### src/rtl/tlb_translate_unit.sv
// Virtual-to-physical translation front stage: fully-associative TLB tagged by
// VPN+ASID, single-level page-table walk on miss, and a windowed hit-rate counter.
//
// state  | meaning
// IDLE   | ready for a request
// LOOKUP | one-cycle associative compare against cached entries
// WALK   | page-table read outstanding, waiting for mem_ack
// RESP   | result presented until taken
module tlb_translate_unit #(
    parameter int ENTRIES     = 4,
    parameter int WINDOW_LOG2 = 8
) (
    input  logic       clk,
    input  logic       rst,
    input  logic       enable_virtual_memory,
    input  logic [7:0] page_table_base,
    input  logic [7:0] process_id,
    input  logic       flush,
    input  logic       req_valid,
    output logic       req_ready,
    input  logic [7:0] vaddr,
    input  logic       is_write,
    input  logic [1:0] privilege_level,
    output logic       resp_valid,
    input  logic       resp_ready,
    output logic [7:0] paddr,
    output logic       fault,
    output logic [1:0] fault_code,
    output logic       mem_req,
    output logic [7:0] mem_addr,
    input  logic [7:0] mem_rdata,
    input  logic       mem_ack,
    output logic [7:0] tlb_hit_rate
);

    localparam int IW = $clog2(ENTRIES);
    localparam int CW = WINDOW_LOG2 + 1;
    localparam logic [CW-1:0] WIN_LEN = {1'b1, {WINDOW_LOG2{1'b0}}};

    localparam logic [1:0] FC_NONE    = 2'b00;
    localparam logic [1:0] FC_NOTPRES = 2'b01;
    localparam logic [1:0] FC_PRIV    = 2'b10;
    localparam logic [1:0] FC_WPROT   = 2'b11;

    typedef enum logic [1:0] {S_IDLE, S_LOOKUP, S_WALK, S_RESP} state_t;

    state_t state, state_nx;

    logic [7:0]  req_va;
    logic        req_wr;
    logic        req_user;
    logic [7:0]  req_asid;
    logic [7:0]  mem_addr_q;
    logic [7:0]  paddr_q;
    logic        fault_q;
    logic [1:0]  code_q;

    logic [ENTRIES-1:0] ent_valid;
    logic [3:0]         ent_vpn  [ENTRIES];
    logic [7:0]         ent_asid [ENTRIES];
    logic [3:0]         ent_pfn  [ENTRIES];
    logic               ent_user [ENTRIES];
    logic               ent_wr   [ENTRIES];
    logic [IW-1:0]      rr_ptr;

    logic [CW-1:0] lookup_cnt;
    logic [CW-1:0] hit_cnt;
    logic [7:0]    hit_rate_q;

    logic          hit;
    logic [IW-1:0] hit_idx;
    logic          free_found;
    logic [IW-1:0] free_idx;
    logic [IW-1:0] fill_idx;
    logic          fill_en;
    logic [1:0]    lk_code;
    logic [1:0]    wk_code;
    logic          accept;

    function automatic logic [1:0] perm_code(input logic present, input logic user_ok,
                                             input logic writable, input logic usr,
                                             input logic wr);
        if (!present)
            return FC_NOTPRES;
        else if (usr && !user_ok)
            return FC_PRIV;
        else if (wr && !writable)
            return FC_WPROT;
        else
            return FC_NONE;
    endfunction

    assign req_ready    = (state == S_IDLE);
    assign resp_valid   = (state == S_RESP);
    assign mem_req      = (state == S_WALK);
    assign mem_addr     = mem_addr_q;
    assign paddr        = paddr_q;
    assign fault        = fault_q;
    assign fault_code   = code_q;
    assign tlb_hit_rate = hit_rate_q;
    assign accept       = req_valid && (state == S_IDLE);

    always_comb begin
        hit        = 1'b0;
        hit_idx    = '0;
        free_found = 1'b0;
        free_idx   = '0;
        for (int i = 0; i < ENTRIES; i++) begin
            if (!hit && ent_valid[i] && ent_vpn[i] == req_va[7:4] && ent_asid[i] == req_asid) begin
                hit     = 1'b1;
                hit_idx = IW'(i);
            end
            if (!free_found && !ent_valid[i]) begin
                free_found = 1'b1;
                free_idx   = IW'(i);
            end
        end
    end

    assign fill_idx = free_found ? free_idx : rr_ptr;
    assign fill_en  = (state == S_WALK) && mem_ack && mem_rdata[7] && !flush;
    assign lk_code  = perm_code(1'b1, ent_user[hit_idx], ent_wr[hit_idx], req_user, req_wr);
    assign wk_code  = perm_code(mem_rdata[7], mem_rdata[6], mem_rdata[5], req_user, req_wr);

    always_ff @(posedge clk or negedge rst) begin
        if (!rst)
            state <= S_IDLE;
        else
            state <= state_nx;
    end

    always_comb begin
        state_nx = state;
        case (state)
            S_IDLE:   if (req_valid) state_nx = enable_virtual_memory ? S_LOOKUP : S_RESP;
            S_LOOKUP: state_nx = hit ? S_RESP : S_WALK;
            S_WALK:   if (mem_ack) state_nx = S_RESP;
            S_RESP:   if (resp_ready) state_nx = S_IDLE;
            default:  state_nx = S_IDLE;
        endcase
    end

    // Request context is frozen at accept so later input changes cannot disturb it.
    always_ff @(posedge clk or negedge rst) begin
        if (!rst) begin
            req_va     <= '0;
            req_wr     <= 1'b0;
            req_user   <= 1'b0;
            req_asid   <= '0;
            mem_addr_q <= '0;
            paddr_q    <= '0;
            fault_q    <= 1'b0;
            code_q     <= FC_NONE;
        end else begin
            if (accept) begin
                req_va     <= vaddr;
                req_wr     <= is_write;
                req_user   <= (privilege_level != 2'b00);
                req_asid   <= process_id;
                mem_addr_q <= page_table_base + {4'b0000, vaddr[7:4]};
                if (!enable_virtual_memory) begin
                    paddr_q <= vaddr;
                    fault_q <= 1'b0;
                    code_q  <= FC_NONE;
                end
            end
            if (state == S_LOOKUP && hit) begin
                paddr_q <= (lk_code == FC_NONE) ? {ent_pfn[hit_idx], req_va[3:0]} : 8'h00;
                fault_q <= (lk_code != FC_NONE);
                code_q  <= lk_code;
            end
            if (state == S_WALK && mem_ack) begin
                paddr_q <= (wk_code == FC_NONE) ? {mem_rdata[3:0], req_va[3:0]} : 8'h00;
                fault_q <= (wk_code != FC_NONE);
                code_q  <= wk_code;
            end
        end
    end

    // Flush beats a coincident fill; the victim pointer only moves on an evicting fill.
    always_ff @(posedge clk or negedge rst) begin
        if (!rst) begin
            ent_valid <= '0;
            rr_ptr    <= '0;
            for (int i = 0; i < ENTRIES; i++) begin
                ent_vpn[i]  <= '0;
                ent_asid[i] <= '0;
                ent_pfn[i]  <= '0;
                ent_user[i] <= 1'b0;
                ent_wr[i]   <= 1'b0;
            end
        end else if (flush) begin
            ent_valid <= '0;
        end else if (fill_en) begin
            ent_valid[fill_idx] <= 1'b1;
            ent_vpn[fill_idx]   <= req_va[7:4];
            ent_asid[fill_idx]  <= req_asid;
            ent_pfn[fill_idx]   <= mem_rdata[3:0];
            ent_user[fill_idx]  <= mem_rdata[6];
            ent_wr[fill_idx]    <= mem_rdata[5];
            if (!free_found)
                rr_ptr <= rr_ptr + 1'b1;
        end
    end

    logic [CW-1:0] lookup_nx;
    logic [CW-1:0] hit_total;

    assign lookup_nx = lookup_cnt + 1'b1;
    assign hit_total = hit_cnt + CW'(hit);

    always_ff @(posedge clk or negedge rst) begin
        if (!rst) begin
            lookup_cnt <= '0;
            hit_cnt    <= '0;
            hit_rate_q <= '0;
        end else if (state == S_LOOKUP) begin
            if (lookup_nx == WIN_LEN) begin
                hit_rate_q <= (32'(hit_total) > 32'd255) ? 8'hFF : 8'(hit_total);
                lookup_cnt <= '0;
                hit_cnt    <= '0;
            end else begin
                lookup_cnt <= lookup_nx;
                hit_cnt    <= hit_total;
            end
        end
    end

endmodule

### config.mk
export PLATFORM = asap7
export DESIGN_NAME = tlb_translate_unit
export DESIGN_NICKNAME = d
export VERILOG_FILES = /design/src/rtl/tlb_translate_unit.sv
export SDC_FILE = /design/constraint.sdc
export NUM_CORES = 1
export LEC_CHECK = 0
export BUFFER_PORTS_ARGS = -buffer_cell BUFx3_ASAP7_75t_R
export CAP_MARGIN = 25
export CORE_UTILIZATION = 65
export CORNER = BC
export CTS_CLUSTER_DIAMETER = 8
export DETAILED_ROUTE_END_ITERATION = 10
export PLACE_DENSITY_LB_ADDON = 0.2
export SLEW_MARGIN = 10
export SYNTH_ARGS = -nofsm -noshare
export SYNTH_HDL_FRONTEND = slang
export SYNTH_SLANG_ARGS = --single-unit
### constraint.sdc
# times in ps, capacitances in fF
create_clock -name clk -period 610 [get_ports clk]
set_clock_uncertainty 20 [all_clocks]
set_input_delay 61 -clock clk [delete_from_list [all_inputs] [get_ports clk]]
set_output_delay 61 -clock clk [all_outputs]
set_load 5 [all_outputs]
==> results of run 1 <==
## repair_timing
action,in CTS,in global routing
hold buffers,21,2
endpoints found under the setup margin,0,0
hold endpoints to repair,55,8
## sequential cells by signal, summed over array words and instances (netlist names)
register and count:
tlb_hit_rate 8, req_user 1, paddr 8, ent_wr 4, ent_vpn 16, mem_addr 8, fault 1, ent_user 4
rr_ptr 2, state 2, hit_cnt 9, req_va 8, ent_valid 4, ent_asid 32, ent_pfn 16, fault_code 2
req_asid 8, lookup_cnt 9, req_wr 1
## cell type report
cell class | instances | area (µm²)
timing repair buffer | 97 | 8.44
multi-input combinational | 517 | 55.1
fill | 804 | 41.4
tap | 98 | 2.86
clock buffer | 26 | 4.55
tie | 143 | 6.25
sequential | 143 | 54.2
inverter | 61 | 2.67
clock inverter | 4 | 0.321
## synthesized netlist by cell type (3+ instances only)
library cell / n / area (µm²)
OR3x1: 29 / 2.54
NOR2x1: 43 / 3.76
AO21x1: 65 / 5.69
AND2x2: 48 / 4.20
BUFx3: 5 / 0.437
OR2x2: 12 / 1.05
NOR3x1: 3 / 0.481
AO221x1: 5 / 0.729
BUFx2: 27 / 1.97
BUFx6f: 7 / 1.02
AO22x1: 3 / 0.394
OAI21x1: 21 / 2.45
OR4x1: 13 / 1.33
AND3x1: 32 / 2.80
INVx1: 61 / 2.67
OA211x2: 14 / 1.63
XOR2x2: 25 / 4.01
FAx1: 3 / 0.612
OA22x2: 5 / 0.729
XOR2x1: 4 / 0.700
DFFASRHQNx1: 143 / 54.2
AND4x1: 7 / 0.714
XNOR2x2: 30 / 4.81
OA21x2: 43 / 4.39
AOI21x1: 43 / 5.02
OR5x1: 4 / 0.467
NAND2x1: 48 / 4.20
## critical path: stages, from the launching register on
cell and delay, ps:
DFFASRHQNx1 70, XOR2x2 34, OR4x1 25, OR4x1 33, NOR3x1 25, OR4x1 36, AOI221x1 72, OR2x2 41
OR5x1 37, NAND2x1 11
## how the worst max path moves through the flow
stage                                       start                   end  slack, ps  depth (start not counted)
final                     req_asid[6]$_DFFE_PN0P_  paddr[2]$_DFFE_PN0P_        181                          9
after global routing      req_asid[2]$_DFFE_PN0P_  paddr[2]$_DFFE_PN0P_        170                          9
after CTS                 req_asid[2]$_DFFE_PN0P_  paddr[2]$_DFFE_PN0P_        186                          9
after detailed placement  req_asid[6]$_DFFE_PN0P_  paddr[2]$_DFFE_PN0P_        193                          9
after global placement    req_asid[2]$_DFFE_PN0P_  paddr[1]$_DFFE_PN0P_        197                          9
after floorplan           req_asid[3]$_DFFE_PN0P_  paddr[4]$_DFFE_PN0P_        278                         11
## power breakdown
part	leakage [nW]	switching (mW)	total, mW	internal (mW)
clock	4.41	0.134	0.339	0.205
sequential	16.9	0.119	0.577	0.458
combinational	51.9	0.266	0.590	0.324
total	73.2	0.520	1.51	0.987
## cell families after synthesis
| kind of cell | after synthesis |
|---|---|
| other cells | 1 |
| compound gates | 208 |
| simple gates | 247 |
| fa+ha+maj | 3 |
| flops | 143 |
| xor+xnor | 59 |
| buf+inv | 100 |
## metal layers
metal / global-route usage, % / up-vias / wire length (µm)
M1: - / 2853 / -
M6: 0 / 0 / 0
M5: 2.86 / 0 / 56
M2: 26.7 / 4310 / 725
M7: 0 / - / 0
M4: 2.53 / 61 / 228
M3: 25.5 / 525 / 1180
## through the flow
| stage | hold slack, ps | util, % |
|---|---|---|
| final | 2.25 | 76.4 |
| after global routing | 0.539 | 76.4 |
| after CTS | 0.267 | 76.4 |
| after detailed placement | 20.8 | 72.7 |
| after global placement | 20.4 | 72.5 |
| after floorplan | 19.4 | - |
## cells in the final DEF (no fill, tap or decap), types with 30 or more instances in the layout
cell,Yosys,final
AO21x1,65,65
AND2x2,48,48
INVx1,61,61
NAND2x1,48,48
AND3x1,32,32
DFFASRHQNx1,143,143
NOR2x1,43,43
XNOR2x2,30,30
OA21x2,43,43
AOI21x1,43,43
TIEHIx1,1,143
BUFx3,5,72
==> impl_metrics.tcl, run 1 <==
set metrics [dict create \
    status "finished clean" \
    clkTransAtPathRegs_ps 11 \
    drive_gt1_share_pct 31.9 \
    io_pins 72 \
    cp.required_ps 637 \
    mappedNetlistArea_um2 115 \
    fin_nets 1025 \
    hold_viol 0 \
    arrival_ps 455 \
    cts_setup_buffers 0 \
    placed_area_um2 128 \
    antenna_cells 0 \
    yosysSeqAreaShare_pct 47.0 \
    reg2reg_to "paddr[2]$_DFFE_PN0P_" \
    port_buffers 70 \
    drc 0 \
    rows 49 \
    first_global_vias 7327 \
    ir_drop_uv 3580 \
    dp_cells 1036 \
    die_width_um 15.3 \
    gp_congestion 0.593 \
    cts_tree "done" \
    design_area_um2 134 \
    clock_path_buffers 2 \
    cts_buffers 17 \
    initial_core_util_pct 65.7 \
    rsz0062_at_grt "false" \
    worstHoldPathCells 3 \
    min_path_type "input port to flip-flop" \
    finalPower_mw 1.51 \
    cts.htree.levels 4 \
    fin_crit_sh_pct 70.3 \
    synth_xor_area_share_pct 8.25 \
    synthCells 761 \
    power_density_nw_per_um2 11200 \
    cp_max_fo 15 \
    synth_ff_type "DFFASRHQNx1" \
    dr.pass1.iters 4 \
    wirelength_mm 2.19 \
    yosys.area_share.adder_pct 0.531 \
    synth_compound_area_share_pct 19.4 \
    routedWlPerCell_um 2.01 \
    synth.avg_cell_area_um2 0.152 \
    cap_violations 0 \
    dpl_worst_slack_ps 193 \
    fmax_mhz 2330 \
    start_kind "flip-flop" \
    finalSetupTns_ps 0 \
    total_leakage_power_nw 73.2 \
    hold_end "fault_code[0]$_DFFE_PN0P_" \
    path_class "flip-flop to flip-flop" \
    cts-root-buf "BUFx4" \
    synth_comb_area_leader "simple AND/OR/NAND/NOR gates" \
    slew-limit-headroom_pct 50.4 \
    core_um2 176 \
    yosysWarnings 1 \
    grtUsageTotal_pct 11.8 \
    ys_ff_latch 143 \
    drv_slew 0 \
    r2r_cells 9 \
    postRouteAntennaNets 0 \
    fin_crit_ps 429 \
    cts_resized 0 \
    ys_types 42 \
    drtIter0Drc 232 \
    grt_first_pass_wirelength_mm 3.58 \
    min_from "mem_rdata[7]" \
    cts.sinks 143 \
    setup_viol 0 \
    clk_latency_ps 62 \
    rrSetupSlack_ps 181 \
    hpwl_mm 1.60 \
    via_count 7749 \
    yosys.area_share.simple_pct 19.5 \
    fin_cells 1089 \
    async_flop_share_pct 100 \
    cp-end-kind "flip-flop" \
    die_y_um 15.3 \
    area_growth_pct 16.4 \
    fin_ws_ps 181 \
    grt.overflow.total 0 \
    worst_slew_pin_slew_ps 159 \
    r2r_start "req_asid[6]$_DFFE_PN0P_" \
    dieArea_um2 235 \
    grt_max_degree 52 \
    vias_per_cell 7.12 \
]
No activity file was read; power rests on OpenSTA's default activity.
==> inputs of run 2 (changes only) <==
--- a/config.mk
+++ b/config.mk
@@ -5,9 +5,10 @@
 export SDC_FILE = /design/constraint.sdc
 export NUM_CORES = 1
 export LEC_CHECK = 0
+export ABC_AREA = 1
 export BUFFER_PORTS_ARGS = -buffer_cell BUFx3_ASAP7_75t_R
 export CAP_MARGIN = 25
-export CORE_UTILIZATION = 65
+export CORE_UTILIZATION = 61
 export CORNER = BC
 export CTS_CLUSTER_DIAMETER = 8
 export DETAILED_ROUTE_END_ITERATION = 10
==> constraint.sdc (replaced) <==
# times in ps, capacitances in fF
create_clock -name clk -period 430 [get_ports clk]
set_clock_uncertainty 20 [all_clocks]
set_input_delay 43 -clock clk [delete_from_list [all_inputs] [get_ports clk]]
set_output_delay 43 -clock clk [all_outputs]
set_load 5 [all_outputs]
==> run 2 against run 1 <==
Against the previous run:
- register-to-register slack worse by 130 ps
- largest power group unchanged
- clock-buffer cell count is 8 lower
- critical endpoint is now paddr[5]$_DFFE_PN0P_
- area after synthesis is 5.8% higher
- sequential share of layout area is 4.0 points lower
- sequential power is 38% higher
- final cell count is 19% higher
==> impl_metrics.tcl, run 2 <==
set metrics [dict create \
    fin_crit_ps 376 \
    synth.avg_cell_area_um2 0.142 \
    clock_path_buffers 2 \
    postRouteAntennaNets 0 \
    min_path_type "input port to flip-flop" \
    core_um2 198 \
    crit_family "simple AND/OR/NAND/NOR gates" \
    cts_buffers 17 \
    dieArea_um2 261 \
    yosysWarnings 1 \
    drive_gt1_share_pct 28.6 \
    status "finished clean" \
    ys_types 45 \
    largest_reg_flops 32 \
    cts.htree.levels 4 \
    first_global_vias 7841 \
    dr.pass1.iters 4 \
    cts_tree "done" \
    cts_resized 0 \
    layout_common_cells "DFFASRHQNx1, TIEHIx1, NOR2x1" \
    area_growth_pct 22.3 \
    fin_ws_ps 54.5 \
    drc 0 \
    start_kind "flip-flop" \
    dp_cells 1149 \
    ys_ff_latch 143 \
    die_width_um 16.1 \
    final_util_pct 75.5 \
    hold_ws_ps 2.05 \
    initial_core_util_pct 61.7 \
    critPathMaxStageDelay_ps 74 \
    multiInputGateArea_um2 58.0 \
    fin_crit_sh_pct 87.3 \
    grtUsageTotal_pct 11.2 \
    top_layer_used "M5" \
    clkTransAtPathRegs_ps 16 \
    cts_hold_buf 107 \
    ir_drop_uv 4970 \
    cp-end-kind "flip-flop" \
    cp_slowest_cell "DFFASRHQNx1" \
    grt_max_degree 60 \
    fin_cells 1298 \
    top_regs "ent_asid (32), ent_pfn (16), ent_vpn (16)" \
    drv_slew 0 \
    total_leakage_power_nw 76.5 \
    path_cells "BUFx3 > NAND2x1 > NAND3x1 > NOR2x1 > NAND2x1 > NOR2x1 > NOR2x1 > NAND2x1 > AND2x2 > INVx1 > AOI21x1 > AOI21x1 > OAI21x1 > BUFx2" \
    wirelength_mm 2.33 \
    wl_m3_mm 1.22 \
    antenna_cells 0 \
    gp_congestion 0.563 \
    hold_viol 0 \
    clk_latency_ps 67 \
    yosys.area.top_type "DFFASRHQNx1" \
    cts-root-buf "BUFx4" \
    dpl_worst_slack_ps 68.3 \
    netlist_top_cells_count "DFFASRHQNx1, NOR2x1, INVx1, NAND2x1, AO21x1" \
    mappedNetlistArea_um2 122 \
    cts_setup_buffers 0 \
    drtIter0Drc 170 \
    arrival_ps 409 \
    fmax_mhz 2660 \
    cp.required_ps 463 \
    worst-path-buf-inv 3 \
    die_y_um 16.1 \
    setup_viol 0 \
    rsz0062_at_grt "false" \
    finalSetupTns_ps 0 \
    worst_slew_pin_slew_ps 144 \
    yosysSeqAreaShare_pct 44.4 \
    hpwl_mm 1.54 \
    path_class "flip-flop to flip-flop" \
    seqCellArea_um2 54.2 \
    rows 52 \
    routedWlPerCell_um 1.79 \
    regMostFlops "ent_asid" \
    fin_nets 1226 \
    io_pins 72 \
    slew-limit-headroom_pct 55.0 \
    grt.overflow.total 0 \
    fill_cells 951 \
    cts.sinks 143 \
    port_buffers 70 \
    via_count 8412 \
    synth_most_common_cell "DFFASRHQNx1" \
    grt_first_pass_wirelength_mm 3.79 \
    synthCells 861 \
    yosysTopAreaCellShare_pct 44.4 \
    synth.area.top_cells "DFFASRHQNx1, NOR2x1, NAND2x1" \
    cp_max_fo 11 \
    vias_per_cell 6.48 \
    cap_violations 0 \
    m2Wirelength_um 811 \
    m4_length_um 259 \
    synth_ff_type "DFFASRHQNx1" \
    power_density_nw_per_um2 15500 \
    async_flop_share_pct 100 \
]
## run 2: cell count changes in the layout (fill, tap and decap cells not counted), sizes merged, moves of 32 or more
cell / before / now
AND2: 48 / 12
BUF: 123 / 214
INV: 65 / 135
NAND2: 48 / 108
OR3: 32 / 0
NOR2: 43 / 139
## run 2: worst paths after layout
kind,startpoint,endpoint,slack (ps),depth (start not counted)
hold / removal,process_id[5],req_asid[5]$_DFFE_PN0P_,2,5
max in group asynchronous,rst,req_va[6]$_DFFE_PN0P_,290,5
setup reg to reg,req_asid[2]$_DFFE_PN0P_,paddr[5]$_DFFE_PN0P_,54,14
setup / recovery,req_asid[2]$_DFFE_PN0P_,paddr[5]$_DFFE_PN0P_,54,14
hold reg to reg,fault_code[0]$_DFFE_PN0P_,fault_code[0]$_DFFE_PN0P_,18,1
min in group asynchronous,rst,fault_code[0]$_DFFE_PN0P_,6,4
## run 2: logic make-up (layout without fill, tap and decap cells)
| kind of cell | Yosys count | count (layout) | share of synthesized area [%] |
|---|---|---|---|
| fa+ha+maj | 3 | 3 | 0.501 |
| compound gates | 222 | 222 | 19.2 |
| xor+xnor | 40 | 40 | 5.35 |
| simple gates | 288 | 288 | 22.5 |
| other cells | 1 | 143 | 0.0358 |
| buf+inv | 164 | 355 | 8.06 |
| flops | 143 | 143 | 44.4 |
## run 2: area by class of cell
cell class	count	area share (%)
Tap cell	104	2.03
Tie cell	143	4.19
Timing Repair Buffer	196	10.4
Inverter	127	4.04
Clock buffer	18	2.41
Sequential cell	143	36.3
Clock inverter	14	1.79
Multi-Input combinational cell	553	38.9
## run 2: worst min-delay path, delay by kind of cell
| kind | cells | cell delay, ps |
|---|---|---|
| buffers and inverters | 4 | 46 |
| AO/OA/AOI/OAI | 1 | 13 |
## run 2: power breakdown
part           leakage, nW  internal (mW)  switching, mW  total (mW)
combinational         55.4          0.484          0.536        1.02
sequential            16.5          0.627          0.171       0.798
clock                 4.57          0.261          0.235       0.496
## run 2: per-layer routing
layer / track usage [%] / up-vias
M7: 0 / -
M6: 0 / 0
M5: 2.38 / 0
M4: 3.00 / 46
M3: 23.5 / 554
M2: 26.0 / 4621
M1: - / 3191
## run 2: per-stage QoR
stage / area (µm²) / power, mW
6_report: 149 / 2.31
2_1_floorplan: 128 / 1.63
3_5_place_dp: 135 / 1.74
4_1_cts: 149 / 2.30
5_1_grt: 149 / 2.38
3_3_place_gp: 135 / 1.73
==> inputs of run 3 (changes only) <==
--- a/config.mk
+++ b/config.mk
@@ -13,6 +13,7 @@
 export CTS_CLUSTER_DIAMETER = 8
 export DETAILED_ROUTE_END_ITERATION = 10
 export PLACE_DENSITY_LB_ADDON = 0.2
+export RECOVER_POWER = 50
 export SLEW_MARGIN = 10
 export SYNTH_ARGS = -nofsm -noshare
 export SYNTH_HDL_FRONTEND = slang
==> run 3 against run 2 <==
Against the previous run:
- largest cell class unchanged
- core utilization is 0.12 points lower
- critical path type unchanged
- flip-flop and latch count stayed put
- sequential power hardly changed
- largest power group unchanged
==> impl_metrics.tcl, run 3 (synthesis gave the netlist of run 2 again) <==
set metrics [dict create \
    status "finished clean" \
    hold_viol 0 \
    area_growth_pct 22.1 \
    hpwl_mm 1.54 \
    fmax_mhz 2670 \
    cp.required_ps 463 \
    rsz0062_at_grt "false" \
    reg2reg_to "paddr[5]$_DFFE_PN0P_" \
    postRouteAntennaNets 0 \
    total_leakage_power_nw 76.1 \
    fin_crit_sh_pct 87.2 \
    fin_nets 1226 \
    grt.overflow.total 0 \
    cts_buffers 17 \
    finalSetupTns_ps 0 \
    fin_crit_ps 375 \
    rrSetupSlack_ps 55 \
    ir_drop_uv 4970 \
    initial_core_util_pct 61.7 \
    first_global_vias 7841 \
    switchingPower_mw 0.942 \
    grtUsageTotal_pct 11.2 \
    clkPwrFrac_pct 21.4 \
    wirelength_mm 2.33 \
    min_path_type "input port to flip-flop" \
    cp_max_fo 11 \
    dieArea_um2 261 \
    cts-root-buf "BUFx4" \
    clkTransAtPathRegs_ps 16 \
    largest_reg_flops 32 \
    clk_latency_ps 67 \
    dr.pass1.iters 4 \
    m4_length_um 261 \
    hold_ws_ps 2.20 \
    grt_max_degree 60 \
    gp_congestion 0.563 \
    p_int_mw 1.37 \
    via_count 8401 \
    power_density_nw_per_um2 15500 \
    drtIter0Drc 150 \
    pwr-share-comb_pct 44.1 \
    slew-limit-headroom_pct 34.0 \
    die_y_um 16.1 \
    grt_first_pass_wirelength_mm 3.79 \
    cts.htree.levels 4 \
    layout_common_cells "DFFASRHQNx1, TIEHIx1, NOR2x1" \
    cap_violations 0 \
    start_kind "flip-flop" \
    drive_gt1_share_pct 28.6 \
    startpoint "req_asid[2]$_DFFE_PN0P_" \
    m2Wirelength_um 809 \
    drc 0 \
    clock_path_buffers 2 \
    path_class "flip-flop to flip-flop" \
    drv_slew 0 \
    regMostFlops "ent_asid" \
    r2r_start "req_asid[2]$_DFFE_PN0P_" \
    wl_m3_mm 1.21 \
    top_regs "ent_asid (32), ent_pfn (16), ent_vpn (16)" \
    io_pins 72 \
    p_sw_share_pct 40.7 \
    antenna_cells 0 \
    core_um2 198 \
    worst_slew_pin_slew_ps 211 \
    r2r_cells 14 \
    die_width_um 16.1 \
    port_buffers 70 \
    cts.sinks 143 \
    cts_tree "done" \
    power_frac_seq_pct 34.5 \
    critPathCapture "paddr[5]$_DFFE_PN0P_" \
    arrival_ps 409 \
    setup_viol 0 \
    vias_per_cell 6.47 \
    routedWlPerCell_um 1.79 \
    rows 52 \
    cp-end-kind "flip-flop" \
]
run 3: cell types whose count changed in the layout (fill, tap and decap cells not counted):
cell,delta
BUFx6f,-1
BUFx3,-11
BUFx2,+12
run 3: repair_timing:
item / CTS / global route
endpoints found under the hold margin: 127 / 29
hold buffers: 107 / 10
resized for setup: 0 / 0
setup endpoints to repair: 0 / 0
setup buffers: 0 / 0
run 3: worst min-delay path by stage:
stage	from	endpoint	slack, ps	cells after the start
after floorplan	rst	ent_asid[0]$_DFFE_PN0P_	6	0
after global placement	fault_code[0]$_DFFE_PN0P_	fault_code[0]$_DFFE_PN0P_	18	1
after detailed placement	fault_code[0]$_DFFE_PN0P_	fault_code[0]$_DFFE_PN0P_	18	1
after CTS	vaddr[4]	mem_addr[0]$_DFFE_PN0P_	0.02	4
after global routing	process_id[6]	req_asid[6]$_DFFE_PN0P_	0.8	5
final	process_id[5]	req_asid[5]$_DFFE_PN0P_	2	5
run 3: area by class of cell:
cell class,instances,area [µm²]
sequential,143,54.2
multi-input combinational,553,58.0
clock buffer,18,3.60
tap,104,3.03
timing repair buffer,196,15.3
fill,951,48.8
tie,143,6.25
clock inverter,14,2.67
inverter,127,6.04
run 3: critical path, cell delays in order, from the launching register on:
cell	delay [ps]
DFFASRHQNx1	74
BUFx3	31
NAND2x1	13
NAND3x1	9
NOR2x1	9
NAND2x1	8
NOR2x1	12
NOR2x1	20
NAND2x1	18
AND2x2	21
INVx1	32
AOI21x1	47
AOI21x1	18
OAI21x1	11
BUFx2	14
run 3: layer usage:
layer  up-vias  share of wire, %  track usage (%)
M7           -                 0                0
M6           0                 0                0
M5           0               2.0             2.38
M4          50                11             3.00
M3         553                52             23.5
M2        4607                35             26.0
M1        3191                 -                -
run 3: power by group through the flow:
stage	Sequential (mW)	Clock, mW	Combinational (mW)
global route	0.807	0.514	1.06
detailed placement	0.805	0	0.937
floorplan	0.728	0	0.902
finish	0.798	0.496	1.02
CTS	0.797	0.498	1.01
global placement	0.804	0	0.930
run 3: through the flow:
step | util [%] | instance area [µm²] | cells | worst slack [ps] | power, mW
floorplan | - | 128 | 1003 | 108 | 1.63
global placement | 68.0 | 135 | 1149 | 70.9 | 1.73
detailed placement | 68.0 | 135 | 1149 | 68.3 | 1.74
CTS | 75.1 | 149 | 1288 | 56.5 | 2.30
global route | 75.3 | 149 | 1298 | 41.6 | 2.38
finish | 75.3 | 149 | 1298 | 54.9 | 2.31
